--- src/rtl/timing_nco_pkg.sv ---
// Shared definitions for the NCO timing controller.
//   lock_state_e : lock supervisor state encoding
//   calc_dw      : data word width from sign/integer/fraction bit counts
//   calc_one     : value of 1.0 in the fractional format
//   sat_clamp    : saturate a value into [lo, hi]
package timing_nco_pkg;

  typedef enum logic [1:0] {
    IDLE  = 2'd0,
    TRACK = 2'd1,
    ALARM = 2'd2
  } lock_state_e;

  function automatic int unsigned calc_dw(input int unsigned sym_w,
                                          input int unsigned int_w,
                                          input int unsigned dec_w);
    return sym_w + int_w + dec_w;
  endfunction

  function automatic longint calc_one(input int unsigned dec_w);
    return longint'(1) << dec_w;
  endfunction

  function automatic longint sat_clamp(input longint x, input longint lo, input longint hi);
    if (x < lo) return lo;
    if (x > hi) return hi;
    return x;
  endfunction

endpackage

--- src/rtl/dfflr.sv ---
// Register primitive: asynchronous active-high reset to zero, load enable.
//   clk  : clock
//   rst  : async reset, clears qout
//   lden : load enable
//   dnxt : next value
//   qout : registered value
module dfflr #(
  parameter int unsigned W = 1
) (
  input  logic         clk,
  input  logic         rst,
  input  logic         lden,
  input  logic [W-1:0] dnxt,
  output logic [W-1:0] qout
);

  always_ff @(posedge clk or posedge rst) begin
    if (rst) begin
      qout <= '0;
    end else if (lden) begin
      qout <= dnxt;
    end
  end

endmodule

--- src/rtl/valid_delay_pipe.sv ---
// Shift-enabled delay line of D stages, W bits wide. Shifts only when en is
// high; D = 0 is a combinational pass-through.
//   clk, rst : clock and async active-high reset (stages clear to zero)
//   en       : shift enable
//   din      : value entering the line
//   dout     : value leaving the line (last stage)
module valid_delay_pipe #(
  parameter int unsigned W = 1,
  parameter int unsigned D = 2
) (
  input  logic         clk,
  input  logic         rst,
  input  logic         en,
  input  logic [W-1:0] din,
  output logic [W-1:0] dout
);

  if (D == 0) begin : g_bypass
    logic unused_ok;
    assign unused_ok = &{1'b0, clk, rst, en};
    assign dout = din;
  end else begin : g_pipe
    logic [W-1:0] stage [D+1];
    assign stage[0] = din;
    for (genvar i = 1; i <= int'(D); i++) begin : g_stage
      dfflr #(.W(W)) u_ff (
        .clk  (clk),
        .rst  (rst),
        .lden (en),
        .dnxt (stage[i-1]),
        .qout (stage[i])
      );
    end
    assign dout = stage[D];
  end

endmodule

--- src/rtl/timing_control_nco.sv ---
// NCO timing controller for the symbol-sync loop. A modulo-1 fractional
// register is decremented per input sample by the nominal step plus the
// clamped loop error; each underflow yields an interpolation strobe and the
// fractional interval mu, optionally delayed. A supervisor tracks the
// strobe interval and reports lock / alarm.
//   clk, rst   : clock, async active-high reset
//   in_valid   : new input sample; all state advances only when high
//   err_i      : signed loop-filter error
//   w_step_i   : signed nominal step (1 / samples-per-symbol)
//   freeze_i   : force error term to zero
//   strobe_o   : one-cycle symbol strobe
//   mu_o       : fractional interval, updated with strobe_o
//   lock_o     : supervisor in TRACK
//   alarm_o    : supervisor in ALARM
//   interval_o : samples between the last two underflows
module timing_control_nco
  import timing_nco_pkg::*;
#(
  parameter int unsigned SYM_WIDTH  = 1,
  parameter int unsigned INT_WIDTH  = 1,
  parameter int unsigned DEC_WIDTH  = 14,
  parameter int unsigned ERR_LIMIT  = 'h0400,
  parameter int unsigned STROBE_DLY = 2,
  parameter int unsigned MIN_SPS    = 2,
  parameter int unsigned MAX_SPS    = 16,
  parameter int unsigned LOCK_CNT   = 4,
  parameter int unsigned CNT_W      = 8
) (
  input  logic                                                clk,
  input  logic                                                rst,
  input  logic                                                in_valid,
  input  logic signed [SYM_WIDTH+INT_WIDTH+DEC_WIDTH-1:0]     err_i,
  input  logic signed [SYM_WIDTH+INT_WIDTH+DEC_WIDTH-1:0]     w_step_i,
  input  logic                                                freeze_i,
  output logic                                                strobe_o,
  output logic        [DEC_WIDTH-1:0]                         mu_o,
  output logic                                                lock_o,
  output logic                                                alarm_o,
  output logic        [CNT_W-1:0]                             interval_o
);

  localparam int unsigned DW      = calc_dw(SYM_WIDTH, INT_WIDTH, DEC_WIDTH);
  localparam int unsigned CW1     = CNT_W + 1;
  localparam int unsigned GOOD_W  = $clog2(LOCK_CNT + 1);
  localparam longint      ONE_L   = calc_one(DEC_WIDTH);
  localparam longint      ERR_L   = longint'(ERR_LIMIT);
  localparam longint      ETA_MIN = -(ONE_L - 1);
  localparam longint      ETA_MAX = (longint'(1) << (DW - 1)) - 1;

  localparam logic signed [DW-1:0]     ONE_S  = DW'(ONE_L);
  localparam logic        [CW1-1:0]    MIN_C  = CW1'(MIN_SPS);
  localparam logic        [CW1-1:0]    MAX_C  = CW1'(MAX_SPS);
  localparam logic        [GOOD_W-1:0] LOCK_C = GOOD_W'(LOCK_CNT);

  // Phase accumulator
  logic signed [DW-1:0] eta_q, eta_mod, e_term, eta_nxt;

  // Arithmetic is widened to 64 bits before saturation; the ceiling only
  // guards against wrap-around on out-of-range inputs.
  always_comb begin
    eta_mod = eta_q[DW-1] ? eta_q + ONE_S : eta_q;
    e_term  = freeze_i ? '0 : DW'(sat_clamp(longint'(err_i), -ERR_L, ERR_L));
    eta_nxt = DW'(sat_clamp(longint'(eta_mod) - longint'(w_step_i) - longint'(e_term),
                            ETA_MIN, ETA_MAX));
  end

  dfflr #(.W(DW)) u_eta (
    .clk (clk), .rst (rst), .lden (in_valid), .dnxt (eta_nxt), .qout (eta_q)
  );

  logic                 wrap;
  logic [DEC_WIDTH-1:0] mu_raw;

  assign wrap   = in_valid & eta_q[DW-1];
  assign mu_raw = eta_mod[DEC_WIDTH-1:0];

  // Strobe delay line
  logic [DEC_WIDTH:0]   pipe_out;
  logic                 pipe_wrap;
  logic [DEC_WIDTH-1:0] pipe_mu;
  logic                 fire;

  valid_delay_pipe #(.W(DEC_WIDTH + 1), .D(STROBE_DLY)) u_dly (
    .clk  (clk),
    .rst  (rst),
    .en   (in_valid),
    .din  ({wrap, mu_raw}),
    .dout (pipe_out)
  );

  assign pipe_wrap = pipe_out[DEC_WIDTH];
  assign pipe_mu   = pipe_out[DEC_WIDTH-1:0];
  assign fire      = in_valid & pipe_wrap;

  dfflr #(.W(1)) u_strobe (
    .clk (clk), .rst (rst), .lden (1'b1), .dnxt (fire), .qout (strobe_o)
  );

  dfflr #(.W(DEC_WIDTH)) u_mu (
    .clk (clk), .rst (rst), .lden (fire), .dnxt (pipe_mu), .qout (mu_o)
  );

  // Interval counter
  logic [CNT_W-1:0] cnt_q, cnt_nxt;
  logic [CW1-1:0]   cnt_inc;
  logic             legal, overrun;

  assign cnt_inc = {1'b0, cnt_q} + CW1'(1);
  assign legal   = (cnt_inc >= MIN_C) && (cnt_inc <= MAX_C);
  assign overrun = (cnt_inc > MAX_C);

  always_comb begin
    if (wrap) begin
      cnt_nxt = '0;
    end else if (&cnt_q) begin
      cnt_nxt = cnt_q;
    end else begin
      cnt_nxt = cnt_inc[CNT_W-1:0];
    end
  end

  dfflr #(.W(CNT_W)) u_cnt (
    .clk (clk), .rst (rst), .lden (in_valid), .dnxt (cnt_nxt), .qout (cnt_q)
  );

  dfflr #(.W(CNT_W)) u_interval (
    .clk (clk), .rst (rst), .lden (wrap), .dnxt (cnt_inc[CNT_W-1:0]), .qout (interval_o)
  );

  // Lock supervisor
  lock_state_e       state_q, state_nxt;
  logic [1:0]        state_bits;
  logic [GOOD_W-1:0] good_q, good_nxt, good_inc;

  assign state_q  = lock_state_e'(state_bits);
  assign good_inc = good_q + GOOD_W'(1);

  // A wrap is judged only by its own interval, so the overrun term applies
  // only on samples without a wrap.
  always_comb begin
    state_nxt = state_q;
    good_nxt  = good_q;
    if (in_valid) begin
      unique case (state_q)
        IDLE: begin
          if (wrap) state_nxt = TRACK;
        end
        TRACK: begin
          if ((wrap && !legal) || (!wrap && overrun)) state_nxt = ALARM;
        end
        ALARM: begin
          if (wrap && legal) begin
            if (good_inc == LOCK_C) begin
              state_nxt = TRACK;
              good_nxt  = '0;
            end else begin
              good_nxt = good_inc;
            end
          end else if (wrap || overrun) begin
            good_nxt = '0;
          end
        end
        default: begin
          state_nxt = IDLE;
          good_nxt  = '0;
        end
      endcase
    end
  end

  dfflr #(.W(2)) u_state (
    .clk (clk), .rst (rst), .lden (1'b1), .dnxt (state_nxt), .qout (state_bits)
  );

  dfflr #(.W(GOOD_W)) u_good (
    .clk (clk), .rst (rst), .lden (1'b1), .dnxt (good_nxt), .qout (good_q)
  );

  dfflr #(.W(1)) u_lock (
    .clk (clk), .rst (rst), .lden (1'b1), .dnxt (state_nxt == TRACK), .qout (lock_o)
  );

  dfflr #(.W(1)) u_alarm (
    .clk (clk), .rst (rst), .lden (1'b1), .dnxt (state_nxt == ALARM), .qout (alarm_o)
  );

endmodule
--- config.mk ---
export PLATFORM = asap7
export DESIGN_NAME = timing_control_nco
export DESIGN_NICKNAME = d
export VERILOG_FILES = /design/src/rtl/timing_nco_pkg.sv /design/src/rtl/dfflr.sv /design/src/rtl/valid_delay_pipe.sv /design/src/rtl/timing_control_nco.sv
export SDC_FILE = /design/constraint.sdc
export NUM_CORES = 1
export LEC_CHECK = 0
export BUFFER_PORTS_ARGS = -buffer_cell BUFx2_ASAP7_75t_R
export CAP_MARGIN = 20
export CORE_UTILIZATION = 55
export CORNER = BC
export DETAILED_ROUTE_END_ITERATION = 12
export HOLD_SLACK_MARGIN = 15.0
export MAX_ROUTING_LAYER = M5
export PLACE_DENSITY = 0.79
export SETUP_SLACK_MARGIN = 30.0
export SLEW_MARGIN = 20
export SYNTH_ARGS = -nofsm -noshare
export SYNTH_HDL_FRONTEND = slang
export SYNTH_HIERARCHICAL = 1
export SYNTH_MINIMUM_KEEP_SIZE = 0
export SYNTH_SLANG_ARGS = --single-unit
--- constraint.sdc ---
# times in ps, capacitances in fF
create_clock -name clk -period 1360 [get_ports clk]
set_clock_uncertainty 10 [all_clocks]
set_input_delay 136 -clock clk [delete_from_list [all_inputs] [get_ports clk]]
set_output_delay 136 -clock clk [all_outputs]
set_load 1 [all_outputs]
--- asap7_excerpts/config.mk ---
# From asap7/config.mk (excerpt)
# The design's config.mk overrides what is set with ?=.
export DONT_USE_CELLS          = *x1p*_ASAP7* *xp*_ASAP7*
export DONT_USE_CELLS          += SDF* ICG*
export IO_PLACER_H             ?= M4
export IO_PLACER_V             ?= M5
export MIN_ROUTING_LAYER       ?= M2
export MIN_CLK_ROUTING_LAYER   ?= M4
export MAX_ROUTING_LAYER       ?= M7
--- asap7_excerpts/tech.lef ---
# From asap7/lef/asap7_tech_1x_201209.lef (excerpt)
LAYER M1
  TYPE ROUTING ;
  DIRECTION VERTICAL ;
  PITCH 0.036 ;
  WIDTH 0.018 ;
END M1
LAYER M2
  TYPE ROUTING ;
  DIRECTION HORIZONTAL ;
  WIDTH 0.018 ;
  PITCH 0.045 0.036 ;
END M2
LAYER M3
  TYPE ROUTING ;
  DIRECTION VERTICAL ;
  PITCH 0.036 ;
  WIDTH 0.018 ;
END M3
LAYER M4
  TYPE ROUTING ;
  DIRECTION HORIZONTAL ;
  PITCH 0.048 ;
  WIDTH 0.024 ;
END M4
LAYER M5
  TYPE ROUTING ;
  DIRECTION VERTICAL ;
  PITCH 0.048 ;
  WIDTH 0.024 ;
END M5
LAYER M6
  TYPE ROUTING ;
  DIRECTION HORIZONTAL ;
  PITCH 0.064 ;
  WIDTH 0.032 ;
END M6
LAYER M7
  TYPE ROUTING ;
  DIRECTION VERTICAL ;
  PITCH 0.064 ;
  WIDTH 0.032 ;
  TYPE ROUTING ;
  DIRECTION VERTICAL ;
END M7
# From asap7/lef/asap7sc7p5t_28_R_1x_220121a.lef (excerpt)
SITE asap7sc7p5t
  CLASS CORE ;
  SIZE 0.054 BY 0.270 ;
END asap7sc7p5t
--- asap7_excerpts/setRC.tcl ---
# From asap7/setRC.tcl (excerpt)
# kohm/um and fF/um, for estimates until the routed wires are extracted.
set_layer_rc -layer M2 -resistance 4.62311E-02 -capacitance 1.84542E-01
set_layer_rc -layer M3 -resistance 3.63251E-02 -capacitance 1.53955E-01
set_layer_rc -layer M4 -resistance 2.03083E-02 -capacitance 1.89434E-01
set_layer_rc -layer M5 -resistance 1.93005E-02 -capacitance 1.71593E-01
set_layer_rc -layer M6 -resistance 1.18619E-02 -capacitance 1.76146E-01
set_layer_rc -layer M7 -resistance 1.25311E-02 -capacitance 1.47030E-01
set_wire_rc -signal -resistance 3.23151E-02 -capacitance 1.73323E-01
set_wire_rc -clock -resistance 5.13971E-02 -capacitance 1.44549E-01
--- asap7_excerpts/cells.lib ---
/* An excerpt, not the whole library; the values are those that the flow read. It holds, for a
   selection of cell families, the type with the most total area after synthesis of run 1. Some
   cells of the worst setup path after layout of run 1 are included. Some of that path's arcs have
   their delay table, with only the index points near the path's slews and loads. Where several
   tables fit an arc's edges, the slowest sets its delay; tables that set no delay on this path are
   left out. The other tables are samples, cut to their first index points. All files have the units
   and conditions of the first. Other cells, attributes and tables are omitted. */
/* asap7/lib/NLDM/asap7sc7p5t_AO_RVT_FF_nldm_211120.lib.gz */
library (asap7sc7p5t_AO_RVT_FF_nldm_211120) {
  delay_model : table_lookup;
  capacitive_load_unit (1,ff);
  leakage_power_unit : "1pW";
  time_unit : "1ps";
  voltage_unit : "1V";
  nom_temperature : 0;
  nom_voltage : 0.77;
  operating_conditions (PVT_0P77V_0C) {
    process : 1;
    temperature : 0;
    voltage : 0.77;
  }
  lu_table_template (delay_template_7x7_x1) {
    variable_1 : input_net_transition;
    variable_2 : total_output_net_capacitance;
  }
  cell (AO211x2_ASAP7_75t_R) {
    area : 0.23328;
    pin (Y) {
      direction : output;
      function : "(A1 * A2) + (B) + (C)";
      max_capacitance : 92.16;
      timing () {
        related_pin : "B";
        timing_sense : positive_unate;
        timing_type : combinational;
        when : "(A1 * !A2 * !C)";
        cell_fall (delay_template_7x7_x1) {
          index_1 ("5, 10");
          index_2 ("1.44, 2.88, 5.76, 11.52");
          values ( \
            "16.9285, 19.4275, 23.552, 30.7974", \
            "18.0711, 20.5558, 24.6892, 31.9429" \
          );
        }
      }
    }
    pin (A1) {
      direction : input;
      capacitance : 0.99904;
    }
    pin (A2) {
      direction : input;
      capacitance : 0.946684;
    }
    pin (B) {
      direction : input;
      capacitance : 0.903784;
    }
    pin (C) {
      direction : input;
      capacitance : 0.944065;
    }
  }
}
/* asap7/lib/NLDM/asap7sc7p5t_INVBUF_RVT_FF_nldm_220122.lib.gz */
library (asap7sc7p5t_INVBUF_RVT_FF_nldm_211120) {
  lu_table_template (delay_template_7x7_x1) {
    variable_1 : input_net_transition;
    variable_2 : total_output_net_capacitance;
  }
  cell (BUFx2_ASAP7_75t_R) {
    area : 0.0729;
    pin (Y) {
      direction : output;
      function : "A";
      max_capacitance : 92.16;
      timing () {
        related_pin : "A";
        timing_sense : positive_unate;
        timing_type : combinational;
        cell_fall (delay_template_7x7_x1) {
          index_1 ("5, 10");
          index_2 ("1.44, 2.88, 5.76");
          values ( \
            "13.3951, 15.6055, 19.421", \
            "15.033, 17.2451, 21.0313" \
          );
        }
      }
    }
    pin (A) {
      direction : input;
      capacitance : 0.577042;
    }
  }
  cell (INVx1_ASAP7_75t_R) {
    area : 0.04374;
    pin (Y) {
      direction : output;
      function : "!A";
      max_capacitance : 46.08;
      timing () {
        related_pin : "A";
        timing_sense : negative_unate;
        timing_type : combinational;
        cell_rise (delay_template_7x7_x1) {
          index_1 ("5, 10, 20");
          index_2 ("0.72, 1.44, 2.88");
          values ( \
            "5.14806, 7.10554, 10.9386", \
            "6.61307, 8.77241, 12.5882", \
            "8.68634, 11.5546, 16.0743" \
          );
        }
      }
    }
    pin (A) {
      direction : input;
      capacitance : 0.683716;
    }
  }
}
/* asap7/lib/NLDM/asap7sc7p5t_OA_RVT_FF_nldm_211120.lib.gz */
library (asap7sc7p5t_OA_RVT_FF_nldm_211120) {
  lu_table_template (delay_template_7x7_x1) {
    variable_1 : input_net_transition;
    variable_2 : total_output_net_capacitance;
  }
  cell (OA211x2_ASAP7_75t_R) {
    area : 0.11664;
    pin (Y) {
      direction : output;
      function : "(A1 * B * C) + (A2 * B * C)";
      max_capacitance : 92.16;
      timing () {
        related_pin : "A2";
        timing_sense : positive_unate;
        timing_type : combinational;
        cell_fall (delay_template_7x7_x1) {
          index_1 ("10, 20, 40, 80");
          index_2 ("1.44, 2.88");
          values ( \
            "23.5575, 26.3436", \
            "26.6167, 29.4031", \
            "32.2548, 35.0184", \
            "40.6716, 43.6046" \
          );
        }
      }
    }
    pin (A1) {
      direction : input;
      capacitance : 0.541166;
    }
    pin (A2) {
      direction : input;
      capacitance : 0.570419;
    }
    pin (B) {
      direction : input;
      capacitance : 0.437017;
    }
    pin (C) {
      direction : input;
      capacitance : 0.447261;
    }
  }
  cell (OA21x2_ASAP7_75t_R) {
    area : 0.10206;
    leakage_power () {
      value : 118.393;
    }
    pin (Y) {
      direction : output;
      function : "(A1 * B) + (A2 * B)";
      max_capacitance : 92.16;
    }
    pin (A1) {
      direction : input;
      capacitance : 0.618357;
    }
    pin (A2) {
      direction : input;
      capacitance : 0.64849;
    }
    pin (B) {
      direction : input;
      capacitance : 0.636321;
    }
  }
}
/* asap7/lib/NLDM/asap7sc7p5t_SIMPLE_RVT_FF_nldm_211120.lib.gz */
library (asap7sc7p5t_SIMPLE_RVT_FF_nldm_250407) {
  lu_table_template (delay_template_7x7) {
    variable_1 : input_net_transition;
    variable_2 : total_output_net_capacitance;
  }
  cell (NAND2x1_ASAP7_75t_R) {
    area : 0.08748;
    cell_leakage_power : 73.0228;
    leakage_power () {
      value : 73.0228;
    }
    pin (Y) {
      direction : output;
      function : "(!A) + (!B)";
      max_capacitance : 46.08;
    }
    pin (A) {
      direction : input;
      capacitance : 1.07898;
    }
    pin (B) {
      direction : input;
      capacitance : 1.08055;
    }
  }
  cell (NOR3x1_ASAP7_75t_R) {
    area : 0.16038;
    pin (Y) {
      direction : output;
      function : "(!A * !B * !C)";
      max_capacitance : 46.08;
      timing () {
        related_pin : "B";
        timing_sense : negative_unate;
        timing_type : combinational;
        cell_rise (delay_template_7x7) {
          index_1 ("5, 10, 20, 40");
          index_2 ("0.72, 1.44");
          values ( \
            "8.19015, 10.1253", \
            "9.44048, 11.4086", \
            "11.0296, 13.3781", \
            "13.156, 16.0531" \
          );
        }
      }
    }
    pin (A) {
      direction : input;
      capacitance : 1.43523;
    }
    pin (B) {
      direction : input;
      capacitance : 1.39649;
    }
    pin (C) {
      direction : input;
      capacitance : 1.3572;
    }
  }
}
/* asap7/lib/NLDM/asap7sc7p5t_SEQ_RVT_FF_nldm_220123.lib */
library (asap7sc7p5t_SEQ_RVT_FF_nldm_220123) {
  power_lut_template (passive_power_template_7x1) {
    variable_1 : input_transition_time;
  }
  cell (DFFASRHQNx1_ASAP7_75t_R) {
    area : 0.37908;
    leakage_power () {
      value : 190.671;
    }
    pin (QN) {
      direction : output;
      function : "IQN";
      max_capacitance : 46.08;
    }
    pin (CLK) {
      direction : input;
      capacitance : 0.503152;
      internal_power () {
        when : "(!D * !RESETN * !SETN * !QN)";
        rise_power (passive_power_template_7x1) {
          index_1 ("5, 10");
          values ( \
            "0.3345, 0.32966" \
          );
        }
      }
    }
    pin (D) {
      direction : input;
      capacitance : 0.623429;
    }
    pin (RESETN) {
      direction : input;
      capacitance : 0.802909;
    }
    pin (SETN) {
      direction : input;
      capacitance : 1.16446;
    }
    ff (IQN,IQNN) {
      clear : "!SETN";
      clocked_on : "CLK";
      next_state : "!D";
      preset : "!RESETN";
    }
  }
}
Use of the excerpt's cells after synthesis of run 1
Cells by type
  DFFASRHQNx1: count 84, total area 31.843 um^2
  OA21x2: count 99, total area 10.104 um^2
  NAND2x1: count 109, total area 9.535 um^2
  INVx1: count 209, total area 9.142 um^2
  OA211x2: count 24, total area 2.799 um^2
  NOR3x1: count 6, total area 0.962 um^2
  AO211x2: count 4, total area 0.933 um^2
  BUFx2: count 5, total area 0.364 um^2
  types not in the excerpt (36): count 242, total area 28.941 um^2
  all cells: count 782, total area 94.624 um^2

Slew, load and delay along the final worst setup path of run 1
Loads are pin plus wire capacitance. Wire resistance can move a delay away from a plain table lookup.
Start of the path
  path type: input -> register
  input arrival: 136.0 ps
Arcs
  BUFx2: arc A->Y, edge in and out fall->fall, input wire delay 0.0 ps, input slew 0.2 ps, load 5.35 fF, arc delay 16.9 ps, arrival at the output 153.0 ps
  OR4x1: arc C->Y, edge in and out fall->fall, input wire delay 0.3 ps, input slew 17.4 ps, load 1.49 fF, arc delay 30.2 ps, arrival at the output 183.4 ps
  NOR3x1: arc B->Y, edge in and out fall->rise, input wire delay 0.1 ps, input slew 14.0 ps, load 1.25 fF, arc delay 11.6 ps, arrival at the output 195.1 ps
  OA211x2: arc A2->Y, edge in and out rise->rise, input wire delay 0.1 ps, input slew 14.0 ps, load 12.61 fF, arc delay 37.5 ps, arrival at the output 232.7 ps
  NAND2x1: arc B->Y, edge in and out rise->fall, input wire delay 1.6 ps, input slew 45.2 ps, load 1.82 fF, arc delay 13.9 ps, arrival at the output 248.2 ps
  FAx1: arc CI->SN, edge in and out fall->fall, input wire delay 0.1 ps, input slew 19.0 ps, load 4.98 fF, arc delay 81.2 ps, arrival at the output 329.6 ps
  XOR2x2: arc B->Y, edge in and out fall->rise, input wire delay 1.3 ps, input slew 101.9 ps, load 3.25 fF, arc delay 44.9 ps, arrival at the output 375.8 ps
  NAND2x1: arc B->Y, edge in and out rise->fall, input wire delay 0.3 ps, input slew 15.9 ps, load 3.06 fF, arc delay 12.9 ps, arrival at the output 388.9 ps
  OR3x1: arc B->Y, edge in and out fall->fall, input wire delay 0.6 ps, input slew 18.6 ps, load 0.71 fF, arc delay 22.1 ps, arrival at the output 411.6 ps
  AO221x1: arc C->Y, edge in and out fall->fall, input wire delay 0.1 ps, input slew 8.5 ps, load 2.80 fF, arc delay 28.2 ps, arrival at the output 439.8 ps
  OA211x2: arc A2->Y, edge in and out fall->fall, input wire delay 0.4 ps, input slew 20.6 ps, load 1.00 fF, arc delay 25.9 ps, arrival at the output 466.2 ps
  AO211x2: arc B->Y, edge in and out fall->fall, input wire delay 0.1 ps, input slew 9.9 ps, load 3.13 fF, arc delay 20.7 ps, arrival at the output 486.9 ps
  OR3x1: arc B->Y, edge in and out fall->fall, input wire delay 0.4 ps, input slew 12.5 ps, load 0.83 fF, arc delay 21.2 ps, arrival at the output 508.6 ps
  OR5x1: arc E->Y, edge in and out fall->fall, input wire delay 0.1 ps, input slew 9.6 ps, load 6.80 fF, arc delay 51.5 ps, arrival at the output 560.1 ps
  OA211x2: arc B->Y, edge in and out fall->fall, input wire delay 0.4 ps, input slew 43.2 ps, load 0.73 fF, arc delay 36.8 ps, arrival at the output 597.3 ps
  INVx1: arc A->Y, edge in and out fall->rise, input wire delay 0.1 ps, input slew 9.7 ps, load 1.13 fF, arc delay 7.7 ps, arrival at the output 605.0 ps
  NAND2x1: arc A->Y, edge in and out rise->fall, input wire delay 0.1 ps, input slew 9.6 ps, load 0.72 fF, arc delay 6.4 ps, arrival at the output 611.5 ps
  OA21x2: arc B->Y, edge in and out fall->fall, input wire delay 0.1 ps, input slew 28.5 ps, load 0.69 fF, arc delay 18.0 ps, arrival at the output 629.6 ps
At the end point
  arrival time: 629.6 ps
  data required time: 1391.0 ps
  setup slack: 761.4 ps

==> flow_metrics.env, run 1 <==
export IMPL_worst_hold_path_num_cells=2
export IMPL_post_cts_resized=0
export IMPL_coreArea_um2=169
export IMPL_use_m3=0.162
export IMPL_cts_buffer_depth=2
export IMPL_path_clk_slew_ps=18
export IMPL_r2r_slack_ps=901
export IMPL_m3_length_um=693
export IMPL_start_util=0.559
export IMPL_rr_endpoint="u_eta/qout[13]$_DFFE_PP0P_"
export IMPL_p_sw_uw=318
export IMPL_critPathMaxFanout=13
export IMPL_cts_max_level=3
export IMPL_fin_ws_ps=761
export IMPL_top_usage_layer="M2"
export IMPL_setup_viol=0
export IMPL_die_h_um=15.1
export IMPL_dp_slack_ps=716
export IMPL_synth_simple_gate_area_share=0.202
export IMPL_synth_cell_type_count=44
export IMPL_hp_start="u_mu/qout[1]$_DFFE_PP0P_"
export IMPL_avgViaCountPerCell=5.94
export IMPL_hold_viol=0
export IMPL_final_cell_mix="INVx1 (209), NAND2x1 (109), TIEHIx1 (100), OA21x2 (99), DFFASRHQNx1 (84)"
export IMPL_rr_worst_depth=14
export IMPL_p_leak_uw=0.0558
export IMPL_finalNetCount=971
export IMPL_grt_pass1_wl_um=2450
export IMPL_grt_pass1_vias=5653
export IMPL_reg2reg_from="u_eta/qout[5]$_DFFE_PP0P_"
export IMPL_io_buffer_count=60
export IMPL_m4_usage=0.0154
export IMPL_rsz0062_at_grt="false"
export IMPL_die_x_um=15.1
export IMPL_grt_ovfl_total=0
export IMPL_cp_depth=18
export IMPL_fin_crit_ps=599
export IMPL_hold_buffers=0
export IMPL_swShare=0.415
export IMPL_cp_slowest_stage_delay_ps=81
export IMPL_required_ps=1391
export IMPL_worstMarginPinSlew_ps=206
export IMPL_netlist_instances=782
export IMPL_synth_area_um2=94.6
export IMPL_dr_wl_m4_um=110
export IMPL_syn2layout_area_growth_pct=10.2
export IMPL_grt_usage=0.104
export IMPL_dr_total_vias=6063
export IMPL_cts_root_buffer="BUFx4"
export IMPL_drive_gt1_frac=0.329
export IMPL_post_cts_setup_buffers=0
export IMPL_drt_initial_drc_count=131
export IMPL_fmax_mhz=1670
export IMPL_synthFlopType="DFFASRHQNx1"
export IMPL_async_flop_share=1.00
export IMPL_period_share=0.440
export IMPL_rows=48
export IMPL_clockPowerShare=0.066
export IMPL_synth_comb_area_leader="compound AO/OA/AOI/OAI gates"
export IMPL_fp_dieArea_um2=228
export IMPL_ys_warn_count=44
export IMPL_maxSlewHeadroom=0.356
export IMPL_path_cells="BUFx2 > OR4x1 > NOR3x1 > OA211x2 > NAND2x1 > FAx1 > XOR2x2 > NAND2x1 > OR3x1 > AO221x1 > OA211x2 > AO211x2 > OR3x1 > OR5x1 > OA211x2 > INVx1 > NAND2x1 > OA21x2"
export IMPL_hold_class="register to register"
export IMPL_clk_latency_ps=48
export IMPL_worst_ir_drop_vdd_mv=1.59
export IMPL_p_int_uw=447
export IMPL_worstSetupPathType="primary input to register"
export IMPL_status="completed"
export IMPL_hold_end="u_mu/qout[1]$_DFFE_PP0P_"
export IMPL_n_antenna_cell=0
export IMPL_ys_seq_area_frac=0.337
export IMPL_cp_slowest_cell="FAx1"
export IMPL_m2_length_um=570
export IMPL_fin_tns_setup_ps=0
export IMPL_numClockSinks=84
export IMPL_ant_nets=0
export IMPL_io_pins=61
export IMPL_synth_compound_area_frac=0.202
export IMPL_synth_area_per_cell_um2=0.121
export IMPL_cts_tree="built"
export IMPL_final_common_cell="INVx1"
export IMPL_crit_family="simple AND/OR/NAND/NOR gates"
export IMPL_power_frac_comb=0.727
export IMPL_worstSetupStartpointType="primary input"
export IMPL_wl_per_cell_um=1.38
export IMPL_p_per_area_nw_per_um2=7330
export IMPL_synthXorXnorAreaFrac=0.0715
export IMPL_firstDrtPassIters=3
export IMPL_seqPwrFrac=0.206
export IMPL_worst_setup_path_end_kind="register"
export IMPL_totalWireLength_um=1410
export IMPL_critPathArrivalTime_ps=630
export IMPL_final_max_slew_viol_count=0
export IMPL_gr_usage_m2=0.192
export IMPL_grt_start_max_net_pins=63
export IMPL_maxCapViolations=0
export IMPL_synth_fa_ha_area_frac=0.0518
export IMPL_gp_congestion=0.567
export IMPL_drc=0
export IMPL_critPathBufInv=2
export IMPL_dp_hpwl_um=1180
export IMPL_ys_seq_elements=84
export IMPL_dp_cells=1005
export IMPL_stdcell_count=1020
export IMPL_cts_buffers=9
-- cell usage after synthesis (3+ instances only) --
cell / count / area share
BUFx2: 5 / 0.0039
INVx1: 209 / 0.097
OR4x1: 6 / 0.0065
NAND2x1: 109 / 0.10
XOR2x2: 21 / 0.036
OR3x1: 8 / 0.0074
OR2x2: 18 / 0.017
MAJx2: 14 / 0.019
AND3x1: 15 / 0.014
NOR3x1: 6 / 0.010
AOI21x1: 4 / 0.0049
AO21x1: 17 / 0.016
OA211x2: 24 / 0.030
AO22x1: 4 / 0.0055
OAI21x1: 7 / 0.0086
AO211x2: 4 / 0.0099
OR5x1: 3 / 0.0037
XNOR2x2: 19 / 0.032
NOR2x1: 13 / 0.012
BUFx3: 4 / 0.0037
FAx1: 15 / 0.032
BUFx6f: 11 / 0.017
AND4x1: 8 / 0.0086
AND5x1: 3 / 0.0037
DFFASRHQNx1: 84 / 0.34
AND2x2: 13 / 0.012
INVx2: 5 / 0.0031
OA21x2: 99 / 0.11
AO21x2: 3 / 0.0032
TIEHIx1: 12 / 0.0055
-- cells by family after synthesis --
kind of cell             count (synthesis)
AO/OA/AOI/OAI                          172
AND/OR/NAND/NOR                        207
buffers and inverters                  236
flip-flops                              84
other                                   12
adder cells (fa/ha/maj)                 29
XOR/XNOR                                42
-- metal layers --
metal  vias to the layer above  share of wire
M5                           0          0.023
M7                           -              0
M4                          25          0.078
M1                        2554              -
M2                        3249           0.41
M6                           0              0
M3                         235           0.49
-- worst max path at each step --
stage          startpoint                    endpoint  slack (ps)
6_report         err_i[1]  u_eta/qout[13]$_DFFE_PP0P_         761
5_1_grt          err_i[1]  u_eta/qout[13]$_DFFE_PP0P_         749
4_1_cts         err_i[11]  u_eta/qout[13]$_DFFE_PP0P_         763
3_5_place_dp    err_i[11]  u_eta/qout[13]$_DFFE_PP0P_         716
3_3_place_gp     err_i[1]  u_eta/qout[13]$_DFFE_PP0P_         719
2_1_floorplan   err_i[11]  u_eta/qout[13]$_DFFE_PP0P_         765
-- state kept, by name, summed over array words and instances, names as in the netlist --
register / flops
u_mu/qout: 14
u_dly/g_pipe.g_stage.u_ff/qout: 30
u_state/qout: 2
u_lock/qout: 1
u_eta/qout: 16
u_interval/qout: 8
u_good/qout: 3
u_cnt/qout: 8
u_alarm/qout: 1
u_strobe/qout: 1
-- through the flow --
stage,total power (uW),utilization,area (um^2),hold WS (ps)
floorplan,672,-,98.5,37.0
global placement,712,0.608,103,38.3
detailed placement,717,0.608,103,38.9
CTS,767,0.616,104,39.1
global route,796,0.616,104,39.6
finish,765,0.616,104,38.4
-- area by class of cell --
type                            instances  area, um^2
Timing Repair Buffer                   61        4.46
Tie cell                              100        4.37
Multi-Input combinational cell        450        50.0
Clock inverter                          4       0.321
Fill cell                             977        65.1
Clock buffer                           11        1.06
Sequential cell                        84        31.8
Inverter                              214        9.43
Tap cell                               96        2.80
-- power groups by stage --
stage               Sequential [uW]  Combinational (uW)  Clock, uW
global route                    160                 583       53.9
global placement                160                 551          0
floorplan                       160                 512          0
CTS                             158                 557       51.4
detailed placement              161                 556          0
finish                          158                 556       50.6
-- worst reg2reg max path, delay by kind of cell (launching register included) --
family                   cells  stage delay (ps)
buffers and inverters        2               26
adder cells (fa/ha/maj)      1               84
AO/OA/AOI/OAI                5              131
XOR/XNOR                     1               46
AND/OR/NAND/NOR              5              116
flip-flops                   1               41
(Power assumes the default switching activity.)
==> run 2, diff against run 1 <==
- ABC_AREA: default -> 1
- clock period: 1360 -> 630 ps (I/O delays scaled with it)
==> run 2 against run 1 <==
  * Sequential power up 110%
  * Via count decreased by 3.7%
  * Worst setup slack got worse by 620 ps
  * Routed wire length is 1.6% lower
  * Area after synthesis rose by 3.3%
  * Die area up 2.8%
  * Global-route usage decreased by 0.23 points
  * Synthesized cell count down 4.2%
  * Final area rose by 1.1%
  * Flip-flop and latch count unchanged
==> flow_metrics.env, run 2 <==
export IMPL_netlist_instances=749
export IMPL_path_clk_slew_ps=19
export IMPL_required_ps=651
export IMPL_avgViaCountPerCell=5.96
export IMPL_wl_per_cell_um=1.41
export IMPL_synth_cell_type_count=31
export IMPL_r2r_slack_ps=207
export IMPL_hold_class="primary input to async pin"
export IMPL_seqPwrFrac=0.204
export IMPL_setup_viol=0
export IMPL_synthFlopType="DFFASRHQNx1"
export IMPL_reg2reg_from="u_eta/qout[2]$_DFFE_PP0P_"
export IMPL_rows=49
export IMPL_numClockSinks=84
export IMPL_drc=0
export IMPL_cts_buffers=9
export IMPL_grt_start_max_net_pins=110
export IMPL_dp_slack_ps=91.0
export IMPL_path_cells="BUFx2 > NAND2x1 > NOR2x1 > AOI21x1 > NOR2x1 > NAND3x1 > FAx1 > INVx1 > OAI21x1 > NAND2x1 > NOR2x1 > AOI21x1 > OAI21x1 > AOI21x1 > XOR2x2 > NOR3x1 > NAND2x1 > OAI21x1 > AOI21x1 > NAND2x1 > OAI21x1"
export IMPL_m3_length_um=658
export IMPL_total_power_uw=1610
export IMPL_dp_hpwl_um=1170
export IMPL_synth_area_per_cell_um2=0.130
export IMPL_largest_register_ffs=30
export IMPL_maxCapViolations=0
export IMPL_fin_tns_setup_ps=0
export IMPL_final_cell_mix="INVx1 (158), OAI21x1 (103), TIEHIx1 (95), NAND2x1 (92), DFFASRHQNx1 (84)"
export IMPL_worstSetupPathType="primary input to register"
export IMPL_worst_ir_drop_vdd_mv=4.83
export IMPL_totalWireLength_um=1390
export IMPL_rsz0062_at_grt="false"
export IMPL_rr_worst_depth=16
export IMPL_drt_initial_drc_count=170
export IMPL_gp_congestion=0.586
export IMPL_hold_viol=0
export IMPL_grt_ovfl_total=0
export IMPL_post_cts_resized=0
export IMPL_ys_seq_area_frac=0.326
export IMPL_cp_slowest_cell="FAx1"
export IMPL_dr_wl_m4_um=89
export IMPL_ys_seq_elements=84
export IMPL_synthTopCellsByCount="INVx1 (158), OAI21x1 (103), NAND2x1 (92), DFFASRHQNx1 (84), AOI21x1 (46)"
export IMPL_critPathBufInv=2
export IMPL_firstDrtPassIters=2
export IMPL_stdcell_count=980
export IMPL_cp_slowest_stage_delay_ps=68
export IMPL_post_cts_setup_buffers=0
export IMPL_hold_buffers=1
export IMPL_swShare=0.499
export IMPL_syn2layout_area_growth_pct=7.88
export IMPL_final_common_cell="INVx1"
export IMPL_period_share=0.781
export IMPL_worst_setup_path_end_kind="register"
export IMPL_n_antenna_cell=0
export IMPL_worstSetupStartpointType="primary input"
export IMPL_cts_buffer_depth=2
export IMPL_yosysMostFrequentCell="INVx1"
export IMPL_cts_root_buffer="BUFx4"
export IMPL_grt_pass1_wl_um=2420
export IMPL_die_x_um=15.3
export IMPL_cts_tree="built"
export IMPL_worstMarginPinSlew_ps=212
export IMPL_reg_top3="u_dly/g_pipe.g_stage.u_ff/qout x30, u_eta/qout x16, u_mu/qout x14"
export IMPL_p_per_area_nw_per_um2=15300
export IMPL_start_util=0.556
export IMPL_finalNetCount=928
export IMPL_fin_crit_ps=492
export IMPL_fp_dieArea_um2=235
export IMPL_io_buffer_count=60
export IMPL_holdWs_ps=23.9
export IMPL_status="completed"
export IMPL_m2_length_um=589
export IMPL_crit_family="simple AND/OR/NAND/NOR gates"
export IMPL_ys_warn_count=44
export IMPL_p_sw_uw=804
export IMPL_async_flop_share=1.00
export IMPL_final_max_slew_viol_count=0
export IMPL_synth_area_um2=97.7
export IMPL_clk_latency_ps=48
export IMPL_synth_top_area_frac=0.326
export IMPL_io_pins=61
export IMPL_top_register="u_dly/g_pipe.g_stage.u_ff/qout"
export IMPL_dp_cells=963
export IMPL_synth_area_leaders="DFFASRHQNx1 (33%), OAI21x1 (12%), NAND2x1 (8.2%)"
export IMPL_power_frac_comb=0.711
export IMPL_drive_gt1_frac=0.214
export IMPL_grt_usage=0.102
export IMPL_critPathArrivalTime_ps=513
export IMPL_critPathMaxFanout=13
export IMPL_dr_total_vias=5839
export IMPL_yosys_area_top_type="DFFASRHQNx1"
export IMPL_cts_max_level=3
export IMPL_coreArea_um2=176
export IMPL_clockPowerShare=0.085
export IMPL_fmax_mhz=2030
export IMPL_maxSlewHeadroom=0.337
export IMPL_rr_endpoint="u_eta/qout[7]$_DFFE_PP0P_"
export IMPL_ant_nets=0
export IMPL_die_h_um=15.3
export IMPL_p_leak_uw=0.0521
export IMPL_p_int_uw=807
export IMPL_grt_pass1_vias=5450
export IMPL_fin_ws_ps=138
## run 2: worst max-delay path by stage
| stage | startpoint | end | slack (ps) | cells after the start |
|---|---|---|---|---|
| 2_1_floorplan | err_i[14] | u_eta/qout[4]$_DFFE_PP0P_ | 150 | 21 |
| 3_3_place_gp | err_i[14] | u_eta/qout[4]$_DFFE_PP0P_ | 99 | 21 |
| 3_5_place_dp | err_i[14] | u_eta/qout[1]$_DFFE_PP0P_ | 91 | 21 |
| 4_1_cts | err_i[14] | u_eta/qout[8]$_DFFE_PP0P_ | 141 | 21 |
| 5_1_grt | err_i[14] | u_eta/qout[7]$_DFFE_PP0P_ | 120 | 21 |
| 6_report | err_i[14] | u_eta/qout[7]$_DFFE_PP0P_ | 138 | 21 |
## run 2: power groups by stage
stage	sequential [uW]	combinational, uW	clock, uW
floorplan	327	1110	0
global placement	333	1140	0
detailed placement	334	1150	0
CTS	329	1150	139
global route	333	1200	146
finish	328	1150	138
## run 2: cell type report
| type | count | area (um^2) |
|---|---|---|
| Tap cell | 98 | 2.86 |
| Clock buffer | 12 | 1.56 |
| Timing Repair Buffer | 63 | 4.69 |
| Sequential cell | 84 | 31.8 |
| Tie cell | 95 | 4.16 |
| Inverter | 160 | 7.03 |
| Clock inverter | 4 | 0.350 |
| Fill cell | 979 | 70.3 |
| Multi-Input combinational cell | 464 | 52.9 |
## run 2: kinds of logic after synthesis
family	count (synthesis)	share of synthesized area
simple gates	227	0.235
buf+inv	189	0.127
compound gates	187	0.218
flops	84	0.326
xor+xnor	35	0.0574
fa+ha+maj	15	0.0313
other cells	12	0.00537
## run 2: per-layer routing
layer,global-route usage,up-vias,part of all wire
M1,-,2419,-
M2,0.196,3204,0.43
M3,0.148,174,0.48
M4,0.0151,42,0.064
M5,0.0247,0,0.035
M6,-,0,0
M7,-,-,0
## run 2: through the flow
step / utilization / instance area [um^2]
after floorplan: - / 101
after global placement: 0.589 / 103
after detailed placement: 0.589 / 103
after CTS: 0.600 / 105
after global routing: 0.600 / 105
final: 0.600 / 105
## run 2: worst min-delay path, delay by kind of cell
family	cells	cell delay, ps
buffers and inverters	3	40
==> run 3, diff against run 2 <==
- PLACE_DENSITY: 0.79 -> 0.82
- clock period: 630 -> 445 ps (I/O delays scaled with it)
==> run 3 against run 2 <==
  * Sequential share of layout area down 1.9 points
  * Sequential power is 42% higher
  * Final cell count up 7.1%
  * Clock power rose by 33%
  * Via count grew 7.0%
  * Largest cell class unchanged
  * Largest power group unchanged
==> flow_metrics.env, run 3 (synthesis gave the netlist of run 2 again) <==
export IMPL_status="completed"
export IMPL_worstSetupPathType="primary input to register"
export IMPL_hold_viol=0
export IMPL_final_max_slew_viol_count=0
export IMPL_fin_crit_ps=406
export IMPL_seqCellArea_um2=31.8
export IMPL_die_x_um=15.3
export IMPL_maxSlewHeadroom=0.0728
export IMPL_ant_nets=0
export IMPL_totalWireLength_um=1460
export IMPL_r2r_slack_ps=77
export IMPL_dp_cells=1029
export IMPL_cts_buffers=9
export IMPL_firstDrtPassIters=3
export IMPL_grt_ovfl_total=0
export IMPL_start_util=0.556
export IMPL_rows=49
export IMPL_die_h_um=15.3
export IMPL_seqPwrFrac=0.183
export IMPL_worst_ir_drop_vdd_mv=7.98
export IMPL_setup_viol=0
export IMPL_avgViaCountPerCell=5.95
export IMPL_critPathMaxFanout=9
export IMPL_rr_worst_depth=20
export IMPL_wl_per_cell_um=1.39
export IMPL_worstSetupStartpointType="primary input"
export IMPL_clk_latency_ps=48
export IMPL_dr_total_vias=6250
export IMPL_multiInputGateArea_um2=53.3
export IMPL_drc=0
export IMPL_largest_register_ffs=30
export IMPL_stdcell_count=1050
export IMPL_total_power_uw=2540
export IMPL_final_cell_mix="INVx1 (157), OAI21x1 (103), TIEHIx1 (95), NAND2x1 (91), DFFASRHQNx1 (84)"
export IMPL_finalNetCount=998
export IMPL_final_common_cell="INVx1"
export IMPL_grt_usage=0.107
export IMPL_clockPowerShare=0.072
export IMPL_cts_root_buffer="BUFx4"
export IMPL_fp_dieArea_um2=235
export IMPL_io_buffer_count=60
export IMPL_period_share=0.913
export IMPL_grt_start_max_net_pins=109
export IMPL_worst_setup_path_end_kind="register"
export IMPL_grt_pass1_vias=5993
export IMPL_syn2layout_area_growth_pct=15.0
export IMPL_gp_congestion=0.578
export IMPL_cts_max_level=3
export IMPL_n_fill_cell=938
export IMPL_io_pins=61
export IMPL_required_ps=466
export IMPL_finalInstanceArea_um2=112
export IMPL_numClockSinks=84
export IMPL_maxCapViolations=0
export IMPL_fin_tns_setup_ps=0
export IMPL_p_sw_uw=1190
export IMPL_power_frac_comb=0.745
export IMPL_swShare=0.470
export IMPL_drt_initial_drc_count=121
export IMPL_drive_gt1_frac=0.279
export IMPL_reg_top3="u_dly/g_pipe.g_stage.u_ff/qout x30, u_eta/qout x16, u_mu/qout x14"
export IMPL_grt_pass1_wl_um=2560
export IMPL_p_int_uw=1350
export IMPL_dpl_cell_area_um2=110
export IMPL_rr_endpoint="u_eta/qout[8]$_DFFE_PP0P_"
export IMPL_top_register="u_dly/g_pipe.g_stage.u_ff/qout"
export IMPL_path_clk_slew_ps=20
export IMPL_critPathArrivalTime_ps=427
export IMPL_hold_class="primary input to async pin"
export IMPL_worstMarginPinSlew_ps=297
export IMPL_coreArea_um2=176
export IMPL_rsz0062_at_grt="false"
export IMPL_p_per_area_nw_per_um2=22600
export IMPL_reg2reg_from="u_eta/qout[2]$_DFFE_PP0P_"
export IMPL_dp_hpwl_um=1250
export IMPL_p_leak_uw=0.0581
export IMPL_fmax_mhz=2460
export IMPL_n_antenna_cell=0
export IMPL_cts_tree="built"
export IMPL_cts_buffer_depth=2
-- run 3: routing by layer --
metal  share of wire  vias to the layer above  global-route usage  routed length, um
M5             0.029                        0              0.0217                 42
M1                 -                     2557                   -                  -
M6                 0                        0                   -                  0
M4             0.080                       41              0.0159                117
M7                 0                        -                   -                  0
M3              0.50                      258               0.168                732
M2              0.39                     3394               0.194                564
-- run 3: through the flow --
step                worst slack (ps)  hold WS [ps]  utilization
floorplan                       4.19          20.4            -
global placement               -2.54          28.3        0.627
detailed placement             -9.07          28.5        0.627
CTS                             41.4          17.4        0.638
global route                    29.8          17.0        0.639
finish                          38.9          18.0        0.639
-- run 3: final cells by class --
class | instances | share of cell area
tie cells | 95 | 0.0370
clock buffers | 12 | 0.0125
inverters | 160 | 0.0635
repair buffers | 133 | 0.100
flip-flops and latches | 84 | 0.283
multi-input cells | 464 | 0.475
well taps | 98 | 0.0254
clock inverters | 4 | 0.00324
-- run 3: power by group through the flow --
| stage | registers, uW | logic [uW] | clock network, uW |
|---|---|---|---|
| 2_1_floorplan | 463 | 1580 | 0 |
| 3_3_place_gp | 472 | 1870 | 0 |
| 3_5_place_dp | 474 | 1890 | 0 |
| 4_1_cts | 466 | 1890 | 185 |
| 5_1_grt | 472 | 1980 | 193 |
| 6_report | 465 | 1890 | 183 |
-- run 3: how the worst max path moves through the flow --
stage / from / to / slack [ps] / cells after the start
6_report: err_i[10] / u_eta/qout[4]$_DFFE_PP0P_ / 39 / 27
5_1_grt: err_i[10] / u_eta/qout[11]$_DFFE_PP0P_ / 30 / 25
2_1_floorplan: err_i[10] / u_eta/qout[12]$_DFFE_PP0P_ / 4 / 24
4_1_cts: err_i[10] / u_eta/qout[8]$_DFFE_PP0P_ / 41 / 27
3_5_place_dp: err_i[10] / u_eta/qout[4]$_DFFE_PP0P_ / -9 / 27
3_3_place_gp: err_i[10] / u_eta/qout[6]$_DFFE_PP0P_ / -3 / 27
-- run 3: critical path: stages --
cell     delay (ps)
BUFx2            19
INVx8             7
NOR2x2            6
NAND2x1          10
NOR2x1           13
NAND2x2          14
NAND2x2          15
BUFx4f           21
NAND3x1          14
FAx1             46
NOR2x1           15
INVx1            11
NAND2x1          14
NOR2x1           15
INVx1            11
OAI21x1          13
BUFx3            18
AOI21x1           9
OAI21x1           8
NAND2x1          14
NOR2x1           10
NAND2x1          10
OAI21x1          10
BUFx6f           18
AOI21x1          11
NAND2x1           9
OAI21x1          10
-- run 3: repair_timing --
| action | in CTS | in global routing |
|---|---|---|
| hold buffers | 2 | 0 |
| setup buffers | 0 | 3 |
| hold endpoints to repair | 24 | 0 |
| endpoints found under the setup margin | 0 | 13 |
| gates resized for setup | 0 | 1 |
